The PDK used here is IHP SG13G2 with a modified .lib file: the timing, capacitance and power values were changed, while the .lef, .gds and wire RC files are unchanged. All results below are for the modified .lib, and differ from what the original PDK gives.

==> config.mk <==
export PLATFORM = ihp-sg13g2
export DESIGN_NAME = spi_apb_cmd_sequencer
export DESIGN_NICKNAME = d
export VERILOG_FILES = /design/src/rtl/spi_apb_cmd_sequencer.sv
export SDC_FILE = /design/constraint.sdc
export NUM_CORES = 1
export LEC_CHECK = 0
export ABC_AREA = 1
export BUFFER_PORTS_ARGS = -buffer_cell sg13g2_buf_2
export CORE_ASPECT_RATIO = 1.2
export CORE_MARGIN = 25
export CORE_UTILIZATION = 30
export CTS_CLUSTER_SIZE = 5
export DETAILED_ROUTE_END_ITERATION = 12
export GPL_TIMING_DRIVEN = 1
export HOLD_SLACK_MARGIN = 0.05
export LIB_FILES = /design/modified/sg13g2_stdcell_typ_1p20V_25C.lib
export SLEW_MARGIN = 20
export SYNTH_ARGS = -nofsm -noshare
export SYNTH_HDL_FRONTEND = slang
export SYNTH_SLANG_ARGS = --single-unit
==> constraint.sdc <==
create_clock -name pclk -period 1.05 [get_ports pclk]
set_input_delay 0.105 -clock pclk [delete_from_list [all_inputs] [get_ports pclk]]
set_output_delay 0.105 -clock pclk [all_outputs]
set_load 0.005 [all_outputs]
==> src/rtl/spi_apb_cmd_sequencer.sv <==
// Two-requester round-robin APB master that turns each granted command into one
// SETUP/ACCESS transfer and reports completion on a one-cycle response pulse.
module spi_apb_cmd_sequencer #(
  parameter int unsigned ADDR_W         = 3,
  parameter int unsigned DATA_W         = 8,
  parameter int unsigned TIMEOUT_CYCLES = 16,
  parameter int unsigned CNT_W          = 5
) (
  input  logic              pclk,
  input  logic              preset,
  input  logic              req0_valid,
  output logic              req0_ready,
  input  logic              req0_write,
  input  logic [ADDR_W-1:0] req0_addr,
  input  logic [DATA_W-1:0] req0_wdata,
  output logic              rsp0_valid,
  output logic [DATA_W-1:0] rsp0_rdata,
  output logic              rsp0_err,
  input  logic              req1_valid,
  output logic              req1_ready,
  input  logic              req1_write,
  input  logic [ADDR_W-1:0] req1_addr,
  input  logic [DATA_W-1:0] req1_wdata,
  output logic              rsp1_valid,
  output logic [DATA_W-1:0] rsp1_rdata,
  output logic              rsp1_err,
  output logic [ADDR_W-1:0] paddr,
  output logic              psel,
  output logic              penable,
  output logic              pwrite,
  output logic [DATA_W-1:0] pwdata,
  input  logic [DATA_W-1:0] prdata,
  input  logic              pready,
  input  logic              pslverr,
  output logic              busy
);

  typedef enum logic [1:0] {StIdle, StSetup, StAccess, StResp} state_e;

  state_e            state_q, state_d;
  logic              ptr_q, ptr_d;
  logic              id_q, id_d;
  logic [CNT_W-1:0]  cnt_q, cnt_d, cnt_inc;
  logic              psel_d, penable_d, pwrite_d, busy_d;
  logic [ADDR_W-1:0] paddr_d;
  logic [DATA_W-1:0] pwdata_d, rdata_d;
  logic              rsp0_valid_d, rsp1_valid_d, rsp_err_d, rsp_fire;
  logic              grant, handshake, timeout_hit;

  // A lone valid wins outright; on a tie the pointer picks.
  assign grant      = (req0_valid ^ req1_valid) ? req1_valid : ptr_q;
  assign req0_ready = !preset && (state_q == StIdle) && !grant;
  assign req1_ready = !preset && (state_q == StIdle) && grant;
  assign handshake  = (req0_valid && req0_ready) || (req1_valid && req1_ready);

  assign cnt_inc     = cnt_q + 1'b1;
  assign timeout_hit = (TIMEOUT_CYCLES != 0) && (cnt_inc == CNT_W'(TIMEOUT_CYCLES));

  always_comb begin
    state_d   = state_q;
    ptr_d     = ptr_q;
    id_d      = id_q;
    cnt_d     = cnt_q;
    psel_d    = 1'b0;
    penable_d = 1'b0;
    paddr_d   = paddr;
    pwrite_d  = pwrite;
    pwdata_d  = pwdata;
    rsp_fire  = 1'b0;
    rsp_err_d = 1'b0;
    rdata_d   = '0;
    unique case (state_q)
      StIdle: begin
        cnt_d = '0;
        if (handshake) begin
          id_d     = grant;
          ptr_d    = ~grant;
          paddr_d  = grant ? req1_addr  : req0_addr;
          pwrite_d = grant ? req1_write : req0_write;
          pwdata_d = grant ? req1_wdata : req0_wdata;
          psel_d   = 1'b1;
          state_d  = StSetup;
        end
      end
      StSetup: begin
        psel_d    = 1'b1;
        penable_d = 1'b1;
        state_d   = StAccess;
      end
      StAccess: begin
        cnt_d = cnt_inc;
        if (pready) begin
          rsp_fire  = 1'b1;
          rsp_err_d = pslverr;
          // Writes and slave errors return zero data.
          rdata_d   = (pwrite || pslverr) ? '0 : prdata;
          state_d   = StResp;
        end else if (timeout_hit) begin
          rsp_fire  = 1'b1;
          rsp_err_d = 1'b1;
          state_d   = StResp;
        end else begin
          psel_d    = 1'b1;
          penable_d = 1'b1;
        end
      end
      StResp: begin
        cnt_d   = '0;
        state_d = StIdle;
      end
      default: state_d = StIdle;
    endcase
    rsp0_valid_d = rsp_fire && !id_q;
    rsp1_valid_d = rsp_fire && id_q;
    busy_d       = (state_d != StIdle);
  end

  always_ff @(posedge pclk) begin
    if (preset) begin
      state_q    <= StIdle;
      ptr_q      <= 1'b0;
      id_q       <= 1'b0;
      cnt_q      <= '0;
      psel       <= 1'b0;
      penable    <= 1'b0;
      paddr      <= '0;
      pwrite     <= 1'b0;
      pwdata     <= '0;
      rsp0_valid <= 1'b0;
      rsp0_rdata <= '0;
      rsp0_err   <= 1'b0;
      rsp1_valid <= 1'b0;
      rsp1_rdata <= '0;
      rsp1_err   <= 1'b0;
      busy       <= 1'b0;
    end else begin
      state_q    <= state_d;
      ptr_q      <= ptr_d;
      id_q       <= id_d;
      cnt_q      <= cnt_d;
      psel       <= psel_d;
      penable    <= penable_d;
      paddr      <= paddr_d;
      pwrite     <= pwrite_d;
      pwdata     <= pwdata_d;
      rsp0_valid <= rsp0_valid_d;
      rsp0_rdata <= rsp0_valid_d ? rdata_d : '0;
      rsp0_err   <= rsp0_valid_d && rsp_err_d;
      rsp1_valid <= rsp1_valid_d;
      rsp1_rdata <= rsp1_valid_d ? rdata_d : '0;
      rsp1_err   <= rsp1_valid_d && rsp_err_d;
      busy       <= busy_d;
    end
  end

endmodule

==> ihp-sg13g2_excerpts/config.mk <==
# From ihp-sg13g2/config.mk (excerpt)
# A value set with ?= is a default, which the design's own settings replace.
export DONT_USE_CELLS += \
sg13g2_lgcp_1 \
sg13g2_sighold \
sg13g2_slgcp_1 \
sg13g2_dfrbp_2
export MIN_ROUTING_LAYER    ?= Metal2
export MAX_ROUTING_LAYER    ?= Metal5
==> ihp-sg13g2_excerpts/tech.lef <==
# From ihp-sg13g2/lef/sg13g2_tech.lef (excerpt)
LAYER Metal2
  TYPE ROUTING ;
  DIRECTION VERTICAL ;
  PITCH 0.48 ;
  WIDTH 0.20 ;
END Metal2
LAYER Metal3
  TYPE ROUTING ;
  DIRECTION HORIZONTAL ;
  PITCH 0.42 ;
  WIDTH 0.20 ;
END Metal3
LAYER Metal4
  TYPE ROUTING ;
  DIRECTION VERTICAL ;
  PITCH 0.48 ;
  WIDTH 0.20 ;
END Metal4
LAYER Metal5
  TYPE ROUTING ;
  DIRECTION HORIZONTAL ;
  PITCH 0.42 ;
  WIDTH 0.20 ;
END Metal5
# From ihp-sg13g2/lef/sg13g2_stdcell.lef (excerpt)
SITE CoreSite
  CLASS CORE ;
  SIZE 0.48 BY 3.78 ;
END CoreSite
==> ihp-sg13g2_excerpts/setRC.tcl <==
# From ihp-sg13g2/setRC.tcl (excerpt)
# Resistance in kohm and capacitance in pF, per um of wire. Final timing uses extracted values instead.
set_layer_rc -layer Metal2 -resistance 2.53519E-03 -capacitance 1.69121E-04
set_layer_rc -layer Metal3 -resistance 1.54329E-03 -capacitance 1.82832E-04
set_layer_rc -layer Metal4 -resistance 6.31424E-04 -capacitance 1.66454E-04
set_layer_rc -layer Metal5 -resistance 6.84051E-04 -capacitance 8.57431E-05
set_wire_rc -signal -resistance 2.07259E-03 -capacitance 1.73072E-04
set_wire_rc -clock -resistance 2.48603E-03 -capacitance 1.44812E-04
==> ihp-sg13g2_excerpts/modified/cells.lib <==
/* modified .lib: these are not the original PDK's values */
/* Excerpt of the modified library that the flow read. Cells: for some kinds of gate, the type with
   the most total area after synthesis. It also covers part of the worst setup path after layout.
   Some of that path's arcs have their delay table, with only the index points near the path's slews
   and loads. The other tables are samples, cut to their first index points. Other cells, attributes
   and tables are omitted. */
/* /design/modified/sg13g2_stdcell_typ_1p20V_25C.lib (modified) */
library (sg13g2_stdcell_typ_1p20V_25C) {
  delay_model : table_lookup;
  capacitive_load_unit (1,pf);
  leakage_power_unit : "1pW";
  time_unit : "1ns";
  voltage_unit : "1V";
  input_threshold_pct_fall : 50;
  input_threshold_pct_rise : 50;
  nom_voltage : 1.2;
  output_threshold_pct_fall : 50;
  output_threshold_pct_rise : 50;
  slew_lower_threshold_pct_fall : 20;
  slew_lower_threshold_pct_rise : 20;
  slew_upper_threshold_pct_fall : 80;
  slew_upper_threshold_pct_rise : 80;
  power_lut_template (POWER_7x7ds1) {
    variable_1 : input_transition_time;
    variable_2 : total_output_net_capacitance;
  }
  lu_table_template (TIMING_DELAY_7x7ds1) {
    variable_1 : input_net_transition;
    variable_2 : total_output_net_capacitance;
  }
  power_lut_template (passive_POWER_7x1ds1) {
    variable_1 : input_transition_time;
  }
  cell (sg13g2_a21oi_1) {
    area : 9.072;
    cell_leakage_power : 66.3967;
    pin (Y) {
      direction : "output";
      function : "!((A1*A2)+B1)";
      timing () {
        related_pin : "A2";
        timing_sense : negative_unate;
        timing_type : combinational;
        cell_rise (TIMING_DELAY_7x7ds1) {
          index_1 ("0.0186, 0.0966");
          index_2 ("0.001, 0.0234, 0.039");
          values ( \
            "0.0434069, 0.147296, 0.21867", \
            "0.0656684, 0.173513, 0.244999" \
          );
        }
      }
      internal_power () {
        related_pin : "B1";
        rise_power (POWER_7x7ds1) {
          index_1 ("0.0186, 0.0966");
          index_2 ("0.001, 0.0234");
          values ( \
            "0.00337331, 0.00404636", \
            "0.0032839, 0.00367202" \
          );
        }
      }
    }
    pin (A1) {
      direction : "input";
      capacitance : 0.00340573;
    }
    pin (A2) {
      direction : "input";
      capacitance : 0.00344592;
    }
    pin (B1) {
      direction : "input";
      capacitance : 0.00325247;
    }
  }
  cell (sg13g2_buf_4) {
    area : 14.5152;
    cell_leakage_power : 330.607;
    pin (X) {
      direction : "output";
      function : "A";
    }
    pin (A) {
      direction : "input";
      capacitance : 0.00336896;
    }
  }
  cell (sg13g2_buf_8) {
    area : 23.5872;
    pin (X) {
      direction : "output";
      function : "A";
      timing () {
        related_pin : "A";
        timing_sense : positive_unate;
        timing_type : combinational;
        cell_rise (TIMING_DELAY_7x7ds1) {
          index_1 ("0.0966, 0.174");
          index_2 ("0.001, 0.1872");
          values ( \
            "0.126466, 0.226388", \
            "0.159673, 0.262246" \
          );
        }
      }
    }
    pin (A) {
      direction : "input";
      capacitance : 0.00779486;
    }
  }
  cell (sg13g2_dfrbpq_1) {
    area : 48.9888;
    cell_leakage_power : 377.782;
    pin (Q) {
      direction : "output";
      function : "IQ";
    }
    pin (CLK) {
      direction : "input";
      capacitance : 0.0034344;
      internal_power () {
        rise_power (passive_POWER_7x1ds1) {
          index_1 ("0.0186, 0.0966");
          values ( \
            "0.0159074, 0.0153511" \
          );
        }
      }
    }
    pin (D) {
      direction : "input";
      capacitance : 0.00176033;
    }
    pin (RESET_B) {
      direction : "input";
      capacitance : 0.00630746;
    }
    ff (IQ,IQN) {
      clear : "RESET_B'";
      clocked_on : "CLK";
      next_state : "D";
    }
  }
  cell (sg13g2_dfrbpq_2) {
    area : 50.8032;
    pin (Q) {
      direction : "output";
      function : "IQ";
      timing () {
        related_pin : "CLK";
        timing_sense : non_unate;
        timing_type : rising_edge;
        cell_fall (TIMING_DELAY_7x7ds1) {
          index_1 ("0.0186, 0.0966");
          index_2 ("0.001, 0.0468");
          values ( \
            "0.231846, 0.318545", \
            "0.284078, 0.370677" \
          );
        }
      }
    }
    pin (CLK) {
      direction : "input";
      capacitance : 0.00344603;
    }
    pin (D) {
      direction : "input";
      capacitance : 0.00176487;
    }
    pin (RESET_B) {
      direction : "input";
      capacitance : 0.00636209;
    }
    ff (IQ,IQN) {
      clear : "RESET_B'";
      clocked_on : "CLK";
      next_state : "D";
    }
  }
  cell (sg13g2_inv_1) {
    area : 5.4432;
    cell_leakage_power : 38.432;
    pin (Y) {
      direction : "output";
      function : "!(A)";
      timing () {
        related_pin : "A";
        timing_sense : negative_unate;
        timing_type : combinational;
        cell_rise (TIMING_DELAY_7x7ds1) {
          index_1 ("0.0186, 0.0966");
          index_2 ("0.001, 0.0234");
          values ( \
            "0.0199478, 0.08235", \
            "0.0386384, 0.123558" \
          );
        }
      }
    }
    pin (A) {
      direction : "input";
      capacitance : 0.00318287;
    }
  }
  cell (sg13g2_nand2_1) {
    area : 7.2576;
    cell_leakage_power : 88.5577;
    pin (Y) {
      direction : "output";
      function : "!(A*B)";
    }
    pin (A) {
      direction : "input";
      capacitance : 0.00357855;
    }
    pin (B) {
      direction : "input";
      capacitance : 0.00369287;
    }
  }
  cell (sg13g2_nand2_2) {
    area : 10.8864;
    pin (Y) {
      direction : "output";
      function : "!(A*B)";
      timing () {
        related_pin : "A";
        timing_sense : negative_unate;
        timing_type : combinational;
        cell_fall (TIMING_DELAY_7x7ds1) {
          index_1 ("0.0186, 0.0966, 0.174");
          index_2 ("0.001, 0.0468, 0.078");
          values ( \
            "0.032478, 0.15033, 0.228132", \
            "0.0569371, 0.198765, 0.277513", \
            "0.0707375, 0.240836, 0.324415" \
          );
        }
      }
    }
    pin (A) {
      direction : "input";
      capacitance : 0.00693361;
    }
    pin (B) {
      direction : "input";
      capacitance : 0.00708428;
    }
  }
  cell (sg13g2_nor2_2) {
    area : 10.8864;
    pin (Y) {
      direction : "output";
      function : "!(A+B)";
      timing () {
        related_pin : "A";
        timing_sense : negative_unate;
        timing_type : combinational;
        cell_rise (TIMING_DELAY_7x7ds1) {
          index_1 ("0.0186, 0.0966, 0.174, 0.3294");
          index_2 ("0.0234, 0.039");
          values ( \
            "0.100893, 0.143982", \
            "0.130053, 0.173898", \
            "0.152694, 0.199096", \
            "0.188559, 0.24193" \
          );
        }
      }
    }
    pin (A) {
      direction : "input";
      capacitance : 0.00528102;
    }
    pin (B) {
      direction : "input";
      capacitance : 0.00509993;
    }
  }
  cell (sg13g2_nor3_1) {
    area : 9.072;
    cell_leakage_power : 100.789;
    pin (Y) {
      direction : "output";
      function : "!(A+B+C)";
      internal_power () {
        related_pin : "C";
        rise_power (POWER_7x7ds1) {
          index_1 ("0.0186, 0.0966, 0.174");
          index_2 ("0.001, 0.0234, 0.039");
          values ( \
            "0.00317145, 0.00352031, 0.00351344", \
            "0.00302733, 0.00329127, 0.00330737", \
            "0.00315306, 0.00323173, 0.00324845" \
          );
        }
      }
    }
    pin (A) {
      direction : "input";
      capacitance : 0.00273999;
    }
    pin (B) {
      direction : "input";
      capacitance : 0.00275026;
    }
    pin (C) {
      direction : "input";
      capacitance : 0.00263787;
    }
  }
  cell (sg13g2_nor3_2) {
    area : 16.3296;
    pin (Y) {
      direction : "output";
      function : "!(A+B+C)";
      timing () {
        related_pin : "A";
        timing_sense : negative_unate;
        timing_type : combinational;
        cell_rise (TIMING_DELAY_7x7ds1) {
          index_1 ("0.0186, 0.0966");
          index_2 ("0.001, 0.0468");
          values ( \
            "0.0663294, 0.260787", \
            "0.0901459, 0.286777" \
          );
        }
      }
    }
    pin (A) {
      direction : "input";
      capacitance : 0.00524132;
    }
    pin (B) {
      direction : "input";
      capacitance : 0.00523414;
    }
    pin (C) {
      direction : "input";
      capacitance : 0.00507038;
    }
  }
  cell (sg13g2_tiehi) {
    area : 7.2576;
    cell_leakage_power : 31.9364;
    pin (L_HI) {
      direction : "output";
      function : "1";
    }
  }
}
The following results are with the modified .lib, not the original.
Yosys cells after proc, flatten, opt, wreduce, memory -nomap -nowiden:

Cells that the tools add are included.

* register bits after elaboration: 44
* input bits: 38

* add/subtract/negate cells: 1
* eq/ne operators: 4
* mux-type cells: 22
* bitwise operators: 4
* reduce and logical (&&, ||, !) cells: 21

Operator list (number)
* 8-bit two-way mux: 4
* 1-bit two-way mux: 10
* 5-bit case mux with 2 select lines: 1
* 1-bit logical AND: 9
* 2-bit case mux with 4 select lines: 1
* 2-bit two-way mux: 3
* 2-bit OR reduction: 3
* 5-bit by 1-bit adder with 5-bit output (second input constant): 1
* 5-bit == test (second input constant): 1
* 2-bit == test (second input constant): 2
* 2-bit nonzero test: 2
* 1-bit zero test: 3
* 3-bit two-way mux: 1
* 1-bit inverter: 3
* 1-bit case mux with 3 select lines: 1
* 2-bit by 1-bit == test with 1-bit output (second input constant): 1
* 2-bit zero test: 1
* 1-bit logical OR: 2
* 1-bit case mux with 2 select lines: 1
* 2-bit AND reduction: 1
* 1-bit bitwise XOR: 1

Logic depth before layout (Yosys ltp):

* word-level depth: 9
* mapped depth: 9
* depth with buffers taken out: 8

Worst setup path before layout:

OpenSTA, ideal clock, no wires.

* kind: flip-flop to flip-flop
* start point: register state_q[0]
* end point: register pwrite
* arrival: 0.938 ns
* path slack: -0.062 ns
* cell stages (with the launch flop): 7
* path buffers: 1
* period minus slack after synthesis: 1.112 ns
* cells stage by stage: dfrbpq_1 nor3_2 nand2_2 nor2_2 buf_4 a22oi_1 a21oi_1

* word-level cells in the longest chain between the ends: 6
* elaborated cells between the ends (all ways): 8

Ends and longest elaborated chain
* from (decl): line 40 `state_e state_q, state_d;`
* from (signal assigned): line 120 `state_q <= StIdle;`
* from (signal assigned): line 137 `state_q <= state_d;`
* 2-bit zero test *: line 52, 53, 72
* 1-bit logical AND: line 52, 53
* 1-bit logical AND, on equally long branches: line 52, 53
* 1-bit logical AND: line 54 `assign handshake = (req0_valid && req0_ready) || (req1_valid && req1_ready);`
* 1-bit logical OR: line 54
* 2-bit AND reduction (no line) *
* to (signal assigned): line 144 `pwrite <= pwrite_d;`
* to (decl): line 30 `output logic pwrite,`

Mark *: on every way between the ends. The rest lies on a longest branch, timed or not.
A chain may end at the register's enable or synchronous reset.

Final worst setup path:

* start point: register state_q[0]
* end point: register paddr[1]

* word-level cells in the longest chain between the ends: 6
* elaborated cells between the ends (all ways): 8

Ends and longest elaborated chain
* 2-bit zero test *: line 52, 53, 72
* 1-bit logical AND: line 52, 53
* 1-bit logical AND, on equally long branches: line 52, 53
* 1-bit logical AND: line 54
* 1-bit logical OR: line 54
* 2-bit AND reduction (no line) *
* to (signal assigned): line 143 `paddr <= paddr_d;`
* to (decl): line 27 `output logic [ADDR_W-1:0] paddr,`

Marked as above.

The excerpt's cells in the synthesized netlist:

Instances and area
* dfrbpq_1: number 44, area 2155.5 um^2
* a21oi_1: number 22, area 199.6 um^2
* nor3_1: number 21, area 190.5 um^2
* inv_1: number 23, area 125.2 um^2
* nand2_1: number 16, area 116.1 um^2
* buf_4: number 3, area 43.5 um^2
* nor2_2: number 4, area 43.5 um^2
* buf_8: number 1, area 23.6 um^2
* nor3_2: number 1, area 16.3 um^2
* nand2_2: number 1, area 10.9 um^2
* tiehi: number 1, area 7.3 um^2
* types not in the excerpt (8): number 51, area 458.6 um^2
* total: number 188, area 3390.6 um^2

Slew, load and delay along the final worst setup path:

With extracted wires. A load is pins plus wire; the timer also models wire resistance, so a delay can differ from the table's value at that load.

* kind: flip-flop to flip-flop
* clock arrival at the launching flip-flop: 0.3253 ns

Arc by arc
* dfrbpq_2: pins CLK to Q, edge in and out rise to fall, wire delay to the input 0.0000 ns, slew at the input 0.0675 ns, fanout 2, load 0.0098 pF, arc delay 0.2813 ns
* nor3_2: pins A to Y, edge in and out fall to rise, wire delay to the input 0.0000 ns, slew at the input 0.0401 ns, fanout 2, load 0.0156 pF, arc delay 0.1349 ns
* nand2_2: pins A to Y, edge in and out rise to fall, wire delay to the input 0.0002 ns, slew at the input 0.1250 ns, fanout 5, load 0.0234 pF, arc delay 0.1363 ns
* nor2_2: pins A to Y, edge in and out fall to rise, wire delay to the input 0.0001 ns, slew at the input 0.1110 ns, fanout 3, load 0.0343 pF, arc delay 0.1650 ns
* buf_8: pins A to X, edge in and out rise to rise, wire delay to the input 0.0005 ns, slew at the input 0.1499 ns, fanout 8, load 0.0730 pF, arc delay 0.1880 ns
* nand2_2: pins A to Y, edge in and out rise to fall, wire delay to the input 0.0019 ns, slew at the input 0.0704 ns, fanout 1, load 0.0079 pF, arc delay 0.0688 ns
* a21oi_1: pins A2 to Y, edge in and out fall to rise, wire delay to the input 0.0001 ns, slew at the input 0.0509 ns, fanout 1, load 0.0044 pF, arc delay 0.0689 ns

* arrival: 1.3713 ns
* required time: 1.2041 ns
* path slack: -0.1672 ns

The following results are with the modified .lib, not the original.
==> run summary <==
The flow ran to the end, but the final reports show violations. The final reports fail on setup timing. Of all cell types, the one taking the most synthesized area is dfrbpq_1. The diode insertion count for antenna repair is 0. The x dimension of the die is 147 um. The maximum count of clock buffers along a single path came out at 2. The detail route stage leaves a number of antenna-violating nets equal to 0.

The synthesized cell area is 3390 um2. The worst relative slew slack is 0.901. The library cells used most frequently in the layout, excluding fill and tap cells, are 76 x buf_2, 44 x tiehi, 42 x buf_1, 40 x dfrbpq_1, 33 x dlygate4sd3_1.

TritonCTS built the clock tree. The final hold violation count came out at 0. The placeable core region is 10900 um2. Power spread over the standard cell area amounts to 898 nW/um2. In this run, the number of DRC markers left after iteration 0 of detailed routing was 114. The count of inserted tapcells is 0. Once placement completed, the tool counted placed cells totaling 335.

The routed length per placed instance is 22.1 um. STA classifies the critical path startpoint as a register. The sum of routed wire segments on Metal2 is 4.50 mm. The highest signal layer in the routed design is Metal4. The count of unique library cells instantiated by Yosys came out at 19. The die span in y is 166 um. The number of violations of the max-capacitance limit came out at 0. The number of flip-flops and latches in the synthesized netlist came out at 44.

The full die area came out at 24500 um2. At the end of the flow the core is filled with cells to 0.518. Relative to the synthesized area, the layout overhead comes to 67.0%.

At the worst endpoint, the required time is 1.20 ns. The commonest non-fill, non-tap cell in the layout is buf_2. At the worst endpoint, the arrival time is 1.37 ns. Setup repair after global routing could not meet its margin everywhere. For this run, the number of Yosys warnings is 1. The detailed-route vias per instance came out at 4.73. The I/O pin total is 75.

Of the synthesized area, sequential elements account for 0.636. The final standard cell area without fillers is 5660 um2. The leftover overflow at the end of global routing came out at 0. The weighted congestion at the end of routability-driven global placement came out at 0.557. The final setup skew is 0.0114 ns. At the end of the flow, the number of nets in the layout was 427. The average cell area after synthesis is 18.0 um2. Entering global routing, the biggest net connects 9 pins.

The number of global-route vias before repair came to 1933. The worst IR drop on VDD came out at 0.00880 V. The later-pin clock latency in the skew report is 0.33 ns. For this run, the slowest stage of the critical path takes 0.28 ns. Clock tree synthesis inserted a total of 9 buffers. Walking the worst path, the cells encountered are nor3_2 > nand2_2 > nor2_2 > buf_8 > nand2_2 > a21oi_1. Static timing analysis puts the maximum clock frequency at 822 MHz. The number of cell rows came out at 30. The number of instances in the synthesized netlist came out at 188. The total Metal4 wirelength after detailed routing came out at 218 um.

For this run, the total global-route usage over all layers was measured as 0.0487. The detailed-routed wire length on Metal3 came out at 3.98 mm. Dividing the final minimum period by the clock period gives 1.16. By instance count, the cell type seen most on the critical path is nand2_2. The buffer cell driving the clock tree root is buf_4. The max-fanout violation count came out at 0.

The count of buffers added on input and output ports is 74. Ranked by total cell area, the synthesized netlist is headed by dfrbpq_1 64%, a21oi_1 5.9%, nor3_1 5.6%. The final critical delay including setup and external delays came out at 1.22 ns. The H-tree depth is 3. The analysis attributes to cell leakage a power of 231 nW.

The element type at the critical path end is a register. Of the post-synthesis cell area, the dominant cell type holds 0.636. The count of clock tree sinks is 44. The total cell area at the placement stage is 4620 um2.

Adding up every negative setup slack in the final design gives -3.92 ns. Across all setup checks in the final design, the least slack found is -0.167 ns. The slowest stage of the critical path belongs to the cell dfrbpq_2.

The post-layout total power is 5.09 mW. The count of filler cells inserted in the layout is 614. The wire length of the first global-routing pass is 12.9 mm.

The initial core utilization came out at 0.310. The max-slew violation count is 0. After detailed routing, the total wire length is 8.70 mm. Summing over every cut layer, the via total after detailed routing is 1864. The setup violation total in the final timing report came out at 44. In this run the worst hold path is classified as input pin to register. The remaining design rule violation count came out at 0. The post-route non-filler standard cell count is 394. The fraction of layout cells with a size suffix above 1 came out at 0.348. The setup path with the least slack is of type register to register.

Along the worst path, the maximum fanout reaches 8. After legalization and detailed placement, the total HPWL measured 6.44 mm. The clock transition at the register clock pins on the worst setup and hold paths after CTS came out at 0.07 ns. The initial antenna violation count is 0.

The first detailed-routing pass ran for 4 iterations. The worst-margin pin slew came out at 0.248 ns.
## power by group
group          internal [mW]  total, mW  switching [mW]
clock network          0.612       1.04           0.428
registers               3.40       3.43          0.0307
logic                  0.355      0.615           0.261
## Yosys cell counts
cell       n
inv_1     23
a221oi_1   2
a21oi_1   22
nor3_1    21
nand2b_1   1
nor2_2     4
nor2b_1    5
a22oi_1   13
nand2_2    1
nor2_1    16
buf_2      1
nor3_2     1
nand3_1    8
buf_8      1
nand2_1   16
dfrbpq_1  44
buf_1      5
buf_4      3
tiehi      1
## routing by layer
layer | GRT usage | vias to the layer above
Metal1 | - | 1025
Metal2 | 0.121 | 807
Metal3 | 0.0774 | 32
Metal4 | 0.000737 | 0
Metal5 | 0 | -
## kinds of logic (layout without fill, tap and decap cells)
family,count (synthesis),in the layout,share of synthesized area
other,1,44,0.00214
AND/OR/NAND/NOR,73,73,0.183
flip-flops,44,44,0.636
buffers and inverters,33,196,0.0701
AO/OA/AOI/OAI,37,37,0.109
## flip-flops by register name (all words and copies together) (netlist names)
register	cells
rsp0_err	1
psel	1
rsp1_err	1
busy	1
cnt_q	5
pwdata	8
rsp0_rdata	8
state_q	2
paddr	3
penable	1
rsp1_valid	1
ptr_q	1
pwrite	1
id_q	1
rsp0_valid	1
rsp1_rdata	8
## through the flow
step	worst slack (ns)	hold WS [ns]
after floorplan	-0.0460	0.227
after global placement	-0.0665	0.325
after detailed placement	-0.101	0.329
after CTS	-0.165	-0.0186
after global routing	-0.263	0.0609
final	-0.167	0.0784
## worst paths after layout
path              startpoint       end  slack (ns)  depth (start not counted)
hold reg to reg     paddr[0]  paddr[0]        0.42                          2
hold / removal        preset      id_q        0.08                          4
setup reg to reg  state_q[0]  paddr[1]       -0.17                          6
setup / recovery  state_q[0]  paddr[1]       -0.17                          6
## layout make-up
type	instances	area, um2	area share
flip-flops and latches	44	2160	0.382
inverters	23	134	0.0237
repair buffers	157	1720	0.304
tie cells	44	319	0.0564
multi-input cells	110	1110	0.196
clock buffers	16	210	0.0372
## repair_timing
item                       4_1_cts  5_1_grt
gates resized for setup         36        9
setup buffers                   11        2
hold endpoints to repair        29        1
pin swaps                       17       10
setup endpoints to repair       38       44
hold buffers                    32        1
## worst max-delay path: cells and delay by family (launching register included)
| kind | cells | cell delay, ns |
|---|---|---|
| compound gates | 1 | 0.07 |
| buf+inv | 1 | 0.19 |
| flops | 1 | 0.28 |
| simple gates | 4 | 0.50 |
(Power assumes the default switching activity.)
